**src/rtl/wishbone_single_master.sv**
```systemverilog
// Single-transfer Wishbone classic-cycle initiator: one command in, one response out,
// with err/ack/rty termination handling, bounded retry and a no-response timeout.
module wishbone_single_master #(
    parameter int unsigned TIMEOUT   = 255,
    parameter int unsigned MAX_RETRY = 3
) (
    input  logic        clk_i,
    input  logic        rst_n_i,
    input  logic        cmd_valid_i,
    output logic        cmd_ready_o,
    input  logic        cmd_wr_i,
    input  logic [15:0] cmd_adr_i,
    input  logic [7:0]  cmd_dat_i,
    output logic        rsp_valid_o,
    input  logic        rsp_ready_i,
    output logic [7:0]  rsp_dat_o,
    output logic [1:0]  rsp_status_o,
    output logic        cyc_o,
    output logic        stb_o,
    output logic        wr_o,
    output logic [15:0] adr_o,
    output logic [7:0]  dat_o,
    input  logic [7:0]  dat_i,
    input  logic        ack_i,
    input  logic        err_i,
    input  logic        rty_i
);
    localparam int unsigned AW = 16;
    localparam int unsigned DW = 8;
    localparam int unsigned TW = 16;
    localparam int unsigned RW = 4;

    localparam logic [1:0] S_IDLE = 2'd0;
    localparam logic [1:0] S_BUS  = 2'd1;
    localparam logic [1:0] S_GAP  = 2'd2;
    localparam logic [1:0] S_RESP = 2'd3;

    localparam logic [1:0] ST_OK         = 2'b00;
    localparam logic [1:0] ST_ERR        = 2'b01;
    localparam logic [1:0] ST_TIMEOUT    = 2'b10;
    localparam logic [1:0] ST_RETRY_FAIL = 2'b11;

    localparam logic [TW-1:0] TMO_LAST  = TW'(TIMEOUT - 1);
    localparam logic [RW-1:0] RETRY_MAX = RW'(MAX_RETRY);

    logic [1:0]    state_q, state_d;
    logic          wr_q, wr_d;
    logic [AW-1:0] adr_q, adr_d;
    logic [DW-1:0] dat_q, dat_d;
    logic [RW-1:0] retry_q, retry_d;
    logic [TW-1:0] tmo_q, tmo_d;
    logic [DW-1:0] rsp_dat_q, rsp_dat_d;
    logic [1:0]    rsp_status_q, rsp_status_d;
    logic          cyc_q, cyc_d;
    logic          rsp_valid_q, rsp_valid_d;

    always_ff @(posedge clk_i or negedge rst_n_i) begin
        if (!rst_n_i) begin
            state_q      <= S_IDLE;
            wr_q         <= 1'b0;
            adr_q        <= '0;
            dat_q        <= '0;
            retry_q      <= '0;
            tmo_q        <= '0;
            rsp_dat_q    <= '0;
            rsp_status_q <= ST_OK;
            cyc_q        <= 1'b0;
            rsp_valid_q  <= 1'b0;
        end else begin
            state_q      <= state_d;
            wr_q         <= wr_d;
            adr_q        <= adr_d;
            dat_q        <= dat_d;
            retry_q      <= retry_d;
            tmo_q        <= tmo_d;
            rsp_dat_q    <= rsp_dat_d;
            rsp_status_q <= rsp_status_d;
            cyc_q        <= cyc_d;
            rsp_valid_q  <= rsp_valid_d;
        end
    end

    // Next-state and datapath; bus and response strobes are registered from the next state.
    always_comb begin
        state_d      = state_q;
        wr_d         = wr_q;
        adr_d        = adr_q;
        dat_d        = dat_q;
        retry_d      = retry_q;
        tmo_d        = tmo_q;
        rsp_dat_d    = rsp_dat_q;
        rsp_status_d = rsp_status_q;

        case (state_q)
            S_IDLE: begin
                if (cmd_valid_i) begin
                    wr_d    = cmd_wr_i;
                    adr_d   = cmd_adr_i;
                    dat_d   = cmd_dat_i;
                    retry_d = '0;
                    tmo_d   = '0;
                    state_d = S_BUS;
                end
            end
            S_BUS: begin
                if (err_i) begin
                    rsp_status_d = ST_ERR;
                    rsp_dat_d    = '0;
                    state_d      = S_RESP;
                end else if (ack_i) begin
                    rsp_status_d = ST_OK;
                    rsp_dat_d    = wr_q ? '0 : dat_i;
                    state_d      = S_RESP;
                end else if (rty_i) begin
                    if (retry_q < RETRY_MAX) begin
                        retry_d = retry_q + RW'(1);
                        state_d = S_GAP;
                    end else begin
                        rsp_status_d = ST_RETRY_FAIL;
                        rsp_dat_d    = '0;
                        state_d      = S_RESP;
                    end
                end else if (tmo_q == TMO_LAST) begin
                    rsp_status_d = ST_TIMEOUT;
                    rsp_dat_d    = '0;
                    state_d      = S_RESP;
                end else begin
                    tmo_d = tmo_q + TW'(1);
                end
            end
            S_GAP: begin
                tmo_d   = '0;
                state_d = S_BUS;
            end
            S_RESP: begin
                if (rsp_ready_i) begin
                    state_d = S_IDLE;
                end
            end
            default: state_d = S_IDLE;
        endcase

        cyc_d       = (state_d == S_BUS);
        rsp_valid_d = (state_d == S_RESP);
    end

    assign cmd_ready_o  = (state_q == S_IDLE);
    assign rsp_valid_o  = rsp_valid_q;
    assign rsp_dat_o    = rsp_dat_q;
    assign rsp_status_o = rsp_status_q;
    assign cyc_o        = cyc_q;
    assign stb_o        = cyc_q;
    assign wr_o         = wr_q;
    assign adr_o        = adr_q;
    assign dat_o        = dat_q;

endmodule

```
**config.mk**
```make
export PLATFORM = asap7
export DESIGN_NAME = wishbone_single_master
export DESIGN_NICKNAME = d
export VERILOG_FILES = /design/src/rtl/wishbone_single_master.sv
export SDC_FILE = /design/constraint.sdc
export NUM_CORES = 1
export LEC_CHECK = 0
export ABC_AREA = 1
export BUFFER_PORTS_ARGS = -buffer_cell BUFx3_ASAP7_75t_R
export CAP_MARGIN = 0
export CORE_MARGIN = 0.5
export CORE_UTILIZATION = 30
export CORNER = BC
export CTS_BUF_LIST = BUFx8_ASAP7_75t_R
export CTS_CLUSTER_SIZE = 40
export DETAILED_ROUTE_END_ITERATION = 8
export PLACE_DENSITY = 0.58
export SLEW_MARGIN = 10
export SYNTH_ARGS = -nofsm -noshare
export SYNTH_HDL_FRONTEND = slang
export SYNTH_SLANG_ARGS = --single-unit
```
**constraint.sdc**
```tcl
# times in ps, capacitances in fF
create_clock -name clk_i -period 230 [get_ports clk_i]
set_input_delay 23 -clock clk_i [delete_from_list [all_inputs] [get_ports clk_i]]
set_output_delay 23 -clock clk_i [all_outputs]
set_load 10 [all_outputs]
```
* Word level (Yosys, flattened, before mapping)
Cells that the tools add are included.
** Cells by class
- Add/subtract/negate cells :: 2
- $lt $le $gt $ge :: 1
- Equality and inequality tests :: 14
- Mux-type cells :: 31
- Reductions and logical operators :: 8
** Operators by type and width (count)
- two-way mux 16 bit :: 5
- two-way mux 8 bit :: 6
- case mux 16 bit (3 select lines) :: 1
- two-way mux 2 bit :: 11
- two-way mux 4 bit :: 5
- adder 16 x 1 -> 16 bit (second input constant) :: 1
- == test 16 x 8 -> 1 bit (second input constant) :: 1
- inequality test 2 bit (second input constant) :: 7
- AND reduction 6 bit :: 2
- case mux 2 bit (4 select lines) :: 1
- case mux 4 bit (2 select lines) :: 1
- == test 2 bit (second input constant) :: 3
- adder 4 x 1 -> 4 bit (second input constant) :: 1
- == test 2 x 1 -> 1 bit (second input constant) :: 2
- < comparator 4 x 2 -> 1 bit (second input constant) :: 1
- inequality test 4 bit (second input constant) :: 1
- nonzero test 4 bit :: 1
- AND reduction 3 bit :: 1
- nonzero test 3 bit :: 1
- logical NOT 2 bit :: 1
- AND reduction 2 bit :: 1
- nonzero test 2 bit :: 1
- two-way mux 1 bit :: 1
** Storage, ports and cells
- Bits in registers :: 59
- Input port bits :: 40
- Output and inout bits :: 39
- Word-level logic and storage cells :: 66

* Depth between registers and ports, before layout
Gate-level depths: netlist of run 1.
- Depth in word-level cells :: 7
- Depth in mapped cells :: 11
- Gate-level depth less buffers :: 9

* Worst setup path before layout of run 1
Ideal clock, no wire load.
- Path type :: reg-to-reg
- From :: reg tmo_q[5]
- To :: reg tmo_q[6]
- Library setup time :: 14.8 ps
- Arrival :: 192.3 ps
- Slack :: 22.9 ps
- Stages on the path, launching flop included :: 11
- Path buffers :: 1
- Path through :: DFFASRHQNx1 -> NOR2x1 -> NAND2x1 -> INVx1 -> NAND2x1 -> OAI21x1 -> NOR2x1 -> OAI21x1 -> BUFx12f -> NAND2x2 -> NAND2x2
** On the way
- Cells in the longest elaborated chain, start to end :: 6
- Elaborated cells on any way between the ends :: 9
** RTL lines
- from (decl) :: RTL line 51 : logic [TW-1:0] tmo_q, tmo_d;
- from (signal assigned) :: RTL line 75 : tmo_q <= tmo_d;
- adder 16 x 1 -> 16 bit :: RTL line 128 : tmo_d = tmo_q + TW'(1);
- two-way mux 16 bit :: RTL line 123 : end else if (tmo_q == TMO_LAST) begin
- two-way mux 16 bit :: RTL line 114 : end else if (rty_i) begin
- two-way mux 16 bit :: RTL line 110 : end else if (ack_i) begin
- two-way mux 16 bit :: RTL line 106 : if (err_i) begin
- case mux 16 bit (3 select lines) :: RTL line 94 : case (state_q)
Several ways; a longest one is shown, not always the timed one. The select of a mux whose other input is x is not followed.
A chain may end at the register's enable or synchronous reset.

* Worst setup path after layout of run 1
- From :: reg tmo_q[5]
- To :: reg tmo_q[11]
Same word-level chain as after synthesis.

==> results.json, run 1 <==
{
  "status": "complete, no violations",
  "r2r_start": "tmo_q[5]$_DFFE_PN0P_",
  "r2r-end": "tmo_q[11]$_DFFE_PN0P_",
  "crit_required_ps": 255,
  "slew_headroom_pct": 55.1,
  "clk_pin_slew_ps": 10,
  "grt_pass1_vias": 3274,
  "crit_chain": "NOR2x1 > NAND2x1 > INVx1 > NAND2x1 > OAI21x1 > NOR2x1 > OAI21x1 > BUFx6f > NAND2x1 > NAND2x2",
  "overflow": 0,
  "gp_congestion": 0.534,
  "worst-r2r-setup-slack_ps": 20,
  "grt_setup_unrepaired": "false",
  "drive_gt1_share_pct": 32.3,
  "synth-seq-cells": 59,
  "clk_latency_ps": 39,
  "drv_slew": 0,
  "dp_hpwl_um": 636,
  "cts-root-buf": "BUFx8",
  "dieArea_um2": 191,
  "finalSetupTns_ps": 0,
  "ant_nets": 0,
  "diodes": 0,
  "grt_pass1_wl_mm": 1.45,
  "syn_inst": 366,
  "reg2reg_depth": 10,
  "vias_per_cell": 5.37,
  "final_hold_viol_count": 0,
  "vias": 3385,
  "fin_util_pct": 40.0,
  "synth_comb_area_leader": "simple AND/OR/NAND/NOR gates",
  "avgSynthCellArea_um2": 0.135,
  "drt_pass1_iterations": 4,
  "drt_wl_total_um": 849,
  "ir_worst_vdd_uv": 6830,
  "wire_per_inst_um": 1.35,
  "crit_path_start_kind": "register",
  "cp_max_fo": 16,
  "period_share_pct": 91.2,
  "cellPowerDensity_nw_per_um2": 35200,
  "num_rows": 47,
  "maxCapViolCount": 0,
  "grt_max_degree": 60,
  "hold_ws_ps": 6.17,
  "fillCellCount": 806,
  "endpoint": "tmo_q[11]$_DFFE_PN0P_",
  "critical_path.startpoint": "tmo_q[5]$_DFFE_PN0P_",
  "synth-xor-area-share_pct": 0.977,
  "cp.arrival_ps": 234,
  "synthAdderAreaFrac_pct": 0,
  "hp-class": "in -> async",
  "grt_usage_pct": 5.80,
  "synth_compound_area_share_pct": 13.7,
  "syn_area_um2": 49.2,
  "crit_slowest_cell": "DFFASRHQNx1",
  "fin_nets": 572,
  "crit_top_cell": "NAND2x1",
  "p_leak_nw": 32.0,
  "synthToLayoutAreaGrowth_pct": 31.4,
  "worstMarginPinSlew_ps": 144,
  "synth-simple-area-share_pct": 30.2,
  "core_area_um2": 162,
  "finalClockSkew_ps": 1.96,
  "numCtsBuffers": 9,
  "post-place-ws_ps": 23.0,
  "slowest_delay_ps": 50,
  "ys_warn_count": 1,
  "ios": 79,
  "fmax_mhz": 4770,
  "synth_cell_types": 24,
  "drc": 0,
  "fin_ws_ps": 20.2,
  "cp-end-kind": "register",
  "dieWidth_um": 13.8,
  "postCtsResizedCells": 0,
  "clock-sinks": 59,
  "seq_area_frac_synth_pct": 45.4,
  "min_period_ps": 210,
  "drtIter0Drc": 66,
  "cts_tree": "done",
  "cts_max_level": 3,
  "portBuffers": 78,
  "start_util_pct": 30.4,
  "finalSetupViolCount": 0,
  "fp.dieH_um": 13.8,
  "criticalPathCategory": "reg -> reg",
  "cts_buffer_depth": 2
}
[metal layers]
| metal | track usage [%] | routed length [um] |
|---|---|---|
| M3 | 11.5 | 415 |
| M5 | 1.91 | 33 |
| M4 | 2.09 | 62 |
| M7 | 0 | 0 |
| M6 | 0 | 0 |
| M2 | 12.9 | 338 |
[cells in the mapped netlist, drive strengths merged]
library cell | instances | area [um^2]
TIEHI | 1 | 0.0437
AND2 | 7 | 0.612
AO21 | 42 | 3.69
NOR3 | 2 | 0.321
NAND2 | 67 | 7.32
AOI21 | 7 | 0.816
AND3 | 10 | 0.875
NAND3 | 3 | 0.481
OA21 | 6 | 0.612
INV | 73 | 3.30
OR2 | 1 | 0.0875
NOR2 | 58 | 5.19
DFFASRHQN | 59 | 22.4
OAI21 | 14 | 1.63
XOR2 | 3 | 0.481
BUF | 13 | 1.41
[repair_timing]
action | 4_1_cts | 5_1_grt
hold endpoints to repair | 25 | 0
hold buffers | 25 | 0
setup buffers | 0 | 0
[cell type report]
class	instances	area (um^2)	area share [%]
inverters	73	3.30	5.09
tie cells	59	2.58	3.99
well taps	94	2.74	4.24
flip-flops and latches	59	22.4	34.6
repair buffers	110	9.43	14.6
clock buffers	11	1.92	2.98
clock inverters	4	0.219	0.338
multi-input cells	220	22.1	34.2
[placed cells by master, fill, tap and decap left out]
master	instances
OA21x2	6
OR2x2	1
INVx2	4
BUFx2	25
NAND2x2	25
NOR2x1	56
TIEHIx1	59
DFFASRHQNx1	59
AND3x1	10
AO21x2	1
AOI21x1	7
NOR2x2	2
BUFx8	11
OAI21x1	14
INVx3	3
AO21x1	41
NAND3x1	3
BUFx3	82
AND2x2	7
INVx1	70
NOR3x1	2
NAND2x1	42
BUFx6f	3
XOR2x2	3
[sequential cells by signal, summed over array words and instances (netlist names)]
name and flops:
cyc_o 1, rsp_status_o 2, retry_q 4, rsp_valid_o 1
wr_o 1, adr_o 16, rsp_dat_o 8, dat_o 8
tmo_q 16, state_q 2
[power by group]
group	internal, mW	switching [mW]
logic	0.432	0.882
clock network	0.220	0.142
registers	0.508	0.0915
total	1.16	1.12
[stage by stage]
step | instances | area, um^2 | total power, mW
2_1_floorplan | 424 | 51.8 | 1.68
3_3_place_gp | 590 | 60.7 | 1.91
3_5_place_dp | 590 | 60.7 | 1.92
4_1_cts | 630 | 64.7 | 2.29
5_1_grt | 630 | 64.7 | 2.35
6_report | 630 | 64.7 | 2.28
[critical path, delay by kind of cell, from the launching register on]
kind,cells,cell delay (ps)
buf+inv,2,34
compound gates,2,30
flops,1,50
simple gates,6,76
[cells by family (layout without fill, tap and decap cells)]
family,after synthesis,in the layout
xor gates and xnor gates,3,3
other,1,59
buffers and inverters,86,198
DFF,59,59
and+or+nand+nor,148,148
AOI/OAI and AO/OA,69,69
[worst min path at each step]
| stage | start | endpoint | cells after the start |
|---|---|---|---|
| floorplan | rst_n_i | adr_o[0]$_DFFE_PN0P_ | 0 |
| global placement | cmd_adr_i[5] | adr_o[5]$_DFFE_PN0P_ | 2 |
| detailed placement | cmd_adr_i[7] | adr_o[7]$_DFFE_PN0P_ | 2 |
| CTS | cmd_adr_i[10] | adr_o[10]$_DFFE_PN0P_ | 3 |
| global route | cmd_adr_i[5] | adr_o[5]$_DFFE_PN0P_ | 3 |
| finish | rst_n_i | tmo_q[4]$_DFFE_PN0P_ | 1 |
(Power assumes the default switching activity.)
==> run 2, diff against run 1 <==
ABC_AREA = unset   (was 1)
CTS_CLUSTER_DIAMETER = 25   (was unset)
PLACE_DENSITY = 0.59   (was 0.58)
==> run 2 against run 1 <==
The run now ends with hold timing unresolved. Maximum frequency down 3.7%. Combinational power is 18% lower. Critical path depth down 4. Non-clock buffer count is 3 higher. Total power decreased by 11%. Count of clock-buffer cells in the layout is 2 lower. Register-to-register slack worse by 8 ps. Cell area shrank 11%. First-iteration DRC count increased by 29%. Global-route usage grew 0.73 points. Clock power fell by 6.4%. Largest cell class unchanged. Synthesized cell count decreased by 18%.
==> results.json, run 2 <==
{
  "status": "complete, but fails checks",
  "violations": "hold timing",
  "vias": 3213,
  "maxCapViolCount": 0,
  "avgSynthCellArea_um2": 0.141,
  "slew_headroom_pct": 51.5,
  "wire_per_inst_um": 1.51,
  "cp.arrival_ps": 252,
  "seq_area_frac_synth_pct": 52.9,
  "drt_wl_total_um": 844,
  "wl_m2_um": 321,
  "ios": 79,
  "wl_m3_um": 411,
  "place_inst": 517,
  "ir_worst_vdd_uv": 12500,
  "synthFlopType": "DFFASRHQNx1",
  "cts_max_level": 3,
  "ys_warn_count": 1,
  "synth_commonest_cells": "63 x INVx1, 59 x DFFASRHQNx1, 38 x NOR2x1",
  "grt_setup_unrepaired": "false",
  "final_hold_viol_count": 1,
  "core_area_um2": 137,
  "crit_chain": "OR4x1 > OR5x1 > OA21x2 > BUFx3 > AND2x4 > AO221x2",
  "drv_slew": 0,
  "crit_path_start_kind": "register",
  "path_delay_family": "simple AND/OR/NAND/NOR gates",
  "worstMarginPinSlew_ps": 155,
  "worst-path-buf-inv": 1,
  "portBuffers": 78,
  "synth_cell_types": 26,
  "syn_inst": 299,
  "ant_nets": 0,
  "crit_required_ps": 264,
  "synth_top_cell_by_area": "DFFASRHQNx1",
  "finalSetupTns_ps": 0,
  "dieArea_um2": 166,
  "final_common_cell": "BUFx3",
  "finalClockSkew_ps": 2.58,
  "synthToLayoutAreaGrowth_pct": 36.4,
  "grt_usage_pct": 6.53,
  "vias_per_cell": 5.76,
  "cp-end-kind": "register",
  "clock-sinks": 59,
  "criticalPathCategory": "reg -> reg",
  "postCtsResizedCells": 0,
  "fmax_mhz": 4590,
  "drive_gt1_share_pct": 32.4,
  "grt_pass1_vias": 3113,
  "clk_pin_slew_ps": 11,
  "clk_latency_ps": 40,
  "diodes": 0,
  "cp_max_fo": 14,
  "worst-r2r-setup-slack_ps": 12,
  "cts-root-buf": "BUFx8",
  "cts_buffer_depth": 2,
  "drc": 0,
  "syn_area_um2": 42.3,
  "slowest_delay_ps": 48,
  "period_share_pct": 94.7,
  "fin_nets": 507,
  "drt_pass1_iterations": 3,
  "synth_top_area_share_pct": 52.9,
  "min_period_ps": 218,
  "fp.dieH_um": 12.9,
  "gp_congestion": 0.530,
  "m4_length_um": 59,
  "overflow": 0,
  "async_flop_share_pct": 100,
  "p_leak_nw": 27.6,
  "numCtsBuffers": 9,
  "start_util_pct": 30.8,
  "hold_ws_ps": -1.20,
  "fin_cells": 558,
  "cts_tree": "done",
  "grt_max_degree": 60,
  "synth-seq-cells": 59,
  "finalPower_mw": 2.04,
  "dp_hpwl_um": 602,
  "finalSetupViolCount": 0,
  "final_cell_mix": "88 x BUFx3, 64 x INVx1, 59 x DFFASRHQNx1, 59 x TIEHIx1, 38 x NOR2x1",
  "num_rows": 43,
  "hp-class": "in -> async",
  "drtIter0Drc": 85,
  "crit_slowest_cell": "DFFASRHQNx1",
  "grt_pass1_wl_mm": 1.37,
  "synth_area_leaders": "DFFASRHQNx1 53%, NOR2x1 7.9%, AO21x1 7.7%, INVx1 6.5%, AND4x1 3.1%",
  "cellPowerDensity_nw_per_um2": 35300,
  "dieWidth_um": 12.9,
  "yosysMostFrequentCell": "INVx1"
}
-- run 2: per-layer routing --
metal,vias up,track usage (%),share of wire (%)
M6,0,0,0
M7,-,0,0
M4,63,2.05,7.0
M1,1257,-,-
M5,0,3.38,6.2
M2,1715,13.6,38
M3,178,13.1,49
-- run 2: logic make-up after synthesis --
logic type             Yosys count  synth area share [%]
AOI/OAI and AO/OA               65                  16.0
buffers and inverters           77                  9.48
DFF                             59                  52.9
other                            1                 0.103
and+or+nand+nor                 97                  21.6
-- run 2: worst register-to-register path, delay by kind of cell (launching register included) --
| kind | cells | stage delay [ps] |
|---|---|---|
| buffers and inverters | 1 | 19 |
| and+or+nand+nor | 3 | 94 |
| DFF | 1 | 48 |
| AOI/OAI and AO/OA | 2 | 52 |
-- run 2: area by class of cell --
class                   instances  area, um^2
clock buffers                   9        1.57
clock inverters                 7       0.423
fillers                       749        79.6
inverters                      63        2.76
multi-input cells             162        15.9
flip-flops and latches         59        22.4
well taps                      86        2.51
tie cells                      59        2.58
repair buffers                113        9.59
-- run 2: final timing paths --
check | from | end | cells after the start
min reg2reg | retry_q[1]$_DFFE_PN0P_ | retry_q[1]$_DFFE_PN0P_ | 1
max reg2reg | tmo_q[4]$_DFFE_PN0P_ | tmo_q[6]$_DFFE_PN0P_ | 6
min in group clk_i | err_i | rsp_status_o[1]$_DFFE_PN0P_ | 3
min | rst_n_i | tmo_q[10]$_DFFE_PN0P_ | 1
max | tmo_q[4]$_DFFE_PN0P_ | tmo_q[6]$_DFFE_PN0P_ | 6
max in group asynchronous | rst_n_i | adr_o[4]$_DFFE_PN0P_ | 1
-- run 2: through the flow --
| stage | setup slack (ps) | hold WS (ps) | util (%) | cell area (um^2) |
|---|---|---|---|---|
| final | 12.1 | -1.20 | 42.0 | 57.7 |
| after global routing | 8.56 | 1.53 | 42.0 | 57.7 |
| after CTS | 1.37 | 2.27 | 41.9 | 57.5 |
| after detailed placement | 3.76 | 37.0 | 39.2 | 53.8 |
| after global placement | 8.05 | 36.8 | 39.2 | 53.8 |
| after floorplan | 3.72 | 6.10 | - | 44.8 |
-- run 2: what timing repair did --
action,4_1_cts,5_1_grt
hold buffers,24,0
endpoints found under the hold margin,24,0
endpoints found under the setup margin,0,14
setup buffers,0,1
-- run 2: where the power goes --
group	internal [mW]	switching [mW]	leakage (nW)
logic	0.377	0.695	19.5
registers	0.523	0.102	6.45
clock network	0.187	0.152	1.61
==> run 3, diff against run 2 <==
--- a/config.mk
+++ b/config.mk
@@ -7,2 +7,3 @@
 export LEC_CHECK = 0
+export ABC_AREA = 0
 export BUFFER_PORTS_ARGS = -buffer_cell BUFx3_ASAP7_75t_R
==> constraint.sdc (replaced) <==
# times in ps, capacitances in fF
create_clock -name clk_i -period 230 [get_ports clk_i]
set_input_delay 34.5 -clock clk_i [delete_from_list [all_inputs] [get_ports clk_i]]
set_output_delay 34.5 -clock clk_i [all_outputs]
set_load 10 [all_outputs]
==> run 3 against run 2 <==
The run now ends clean. First-iteration DRC count grew 5.9%. Clock skew about the same. Via count down 2.9%. Critical path type unchanged. Highest routed layer unchanged.
==> results.json, run 3 (synthesized netlist as in run 2, its figures left out) <==
{
  "status": "complete, no violations",
  "fp.dieH_um": 12.9,
  "crit_required_ps": 264,
  "final_common_cell": "BUFx3",
  "final_cell_mix": "88 x BUFx3, 64 x INVx1, 59 x DFFASRHQNx1, 59 x TIEHIx1, 38 x NOR2x1",
  "num_rows": 43,
  "drc": 0,
  "drt_pass1_iterations": 2,
  "cts-root-buf": "BUFx8",
  "drtIter0Drc": 90,
  "grt_pass1_wl_mm": 1.34,
  "cp-end-kind": "register",
  "grt_pass1_vias": 2996,
  "min_period_ps": 218,
  "cp.arrival_ps": 252,
  "min_from": "cmd_adr_i[12]",
  "dieWidth_um": 12.9,
  "vias_per_cell": 5.84,
  "path_delay_family": "simple AND/OR/NAND/NOR gates",
  "final_hold_viol_count": 0,
  "cts_buffer_depth": 2,
  "slowest_delay_ps": 48,
  "m4_length_um": 65,
  "drive_gt1_share_pct": 28.8,
  "hp-class": "in -> reg",
  "grt_usage_pct": 6.42,
  "hold_ws_ps": 6.65,
  "core_area_um2": 137,
  "ir_worst_vdd_uv": 12400,
  "drv_slew": 0,
  "finalSetupTns_ps": 0,
  "period_share_pct": 94.7,
  "cellPowerDensity_nw_per_um2": 36200,
  "cp_max_fo": 14,
  "finalClockSkew_ps": 2.58,
  "drt_wl_total_um": 835,
  "critical_path.startpoint": "tmo_q[4]$_DFFE_PN0P_",
  "clock-sinks": 59,
  "grt_max_degree": 60,
  "wire_per_inst_um": 1.56,
  "diodes": 0,
  "fin_nets": 483,
  "wl_m2_um": 318,
  "start_util_pct": 30.8,
  "ant_nets": 0,
  "hold-path-endpoint": "adr_o[12]$_DFFE_PN0P_",
  "numCtsBuffers": 9,
  "synthToLayoutAreaGrowth_pct": 32.2,
  "postCtsHoldBufs": 0,
  "finalSetupViolCount": 0,
  "p_leak_nw": 26.5,
  "maxCapViolCount": 0,
  "crit_chain": "OR4x1 > OR5x1 > OA21x2 > BUFx3 > AND2x4 > AO221x2",
  "fin_ws_ps": 12.2,
  "top_layer_used": "M5",
  "clk_latency_ps": 40,
  "crit_path_start_kind": "register",
  "worst-r2r-setup-slack_ps": 12,
  "criticalPathCategory": "reg -> reg",
  "slew_headroom_pct": 54.3,
  "overflow": 0,
  "r2r_start": "tmo_q[4]$_DFFE_PN0P_",
  "dp_hpwl_um": 602,
  "fillCellCount": 747,
  "cts_max_level": 3,
  "ios": 79,
  "clk_pin_slew_ps": 11,
  "grt_setup_unrepaired": "false",
  "portBuffers": 78,
  "wl_m3_um": 397,
  "cts_tree": "done",
  "fmax_mhz": 4590,
  "worst-path-buf-inv": 1,
  "whs_path_depth": 2,
  "post-place-ws_ps": 3.76,
  "r2r-end": "tmo_q[6]$_DFFE_PN0P_",
  "gp_congestion": 0.530,
  "vias": 3121,
  "reg2reg_depth": 6,
  "dieArea_um2": 166,
  "worstMarginPinSlew_ps": 146,
  "crit_slowest_cell": "DFFASRHQNx1"
}
[run 3: what timing repair did]
action | in CTS | in global routing
setup endpoints to repair | 0 | 14
setup buffers | 0 | 1
gates resized for setup | 0 | 0
[run 3: stage by stage]
stage               util (%)  power [mW]  cells  instance area, um^2
floorplan                  -        1.44    357                 44.8
global placement        39.2        1.69    517                 53.8
detailed placement      39.2        1.69    517                 53.8
CTS                     40.6        2.03    533                 55.8
global route            40.7        2.09    534                 55.9
finish                  40.7        2.03    534                 55.9
[run 3: report_power, final]
group | leakage [nW] | switching, mW | internal (mW)
registers | 6.45 | 0.102 | 0.523
clock network | 1.61 | 0.153 | 0.187
logic | 18.5 | 0.692 | 0.370
[run 3: worst register-to-register path: cells and delay by family (launching register included)]
family / cells / stage delay, ps
simple gates: 3 / 94
flops: 1 / 48
compound gates: 2 / 52
buf+inv: 1 / 19
[run 3: final cells by class]
cell class / instances / area, um^2 / share of cell area [%]
clock buffer: 9 / 1.57 / 2.82
multi-input combinational: 162 / 15.9 / 28.4
tie: 59 / 2.58 / 4.62
timing repair buffer: 89 / 7.84 / 14.0
clock inverter: 7 / 0.423 / 0.756
tap: 86 / 2.51 / 4.49
inverter: 63 / 2.76 / 4.93
sequential: 59 / 22.4 / 40.0
[run 3: routing by layer]
metal,up-vias,track usage (%)
M1,1209,-
M2,1664,13.5
M3,181,12.6
M4,67,2.12
M5,0,3.49
M6,0,0
M7,-,0
[run 3: worst max path at each step]
| stage | endpoint | slack, ps | depth (start not counted) |
|---|---|---|---|
| after global placement | tmo_q[1]$_DFFE_PN0P_ | 8 | 5 |
| after global routing | tmo_q[6]$_DFFE_PN0P_ | 9 | 6 |
| after detailed placement | tmo_q[6]$_DFFE_PN0P_ | 4 | 5 |
| after floorplan | tmo_q[4]$_DFFE_PN0P_ | 4 | 7 |
| final | tmo_q[6]$_DFFE_PN0P_ | 12 | 6 |
| after CTS | tmo_q[6]$_DFFE_PN0P_ | 1 | 5 |
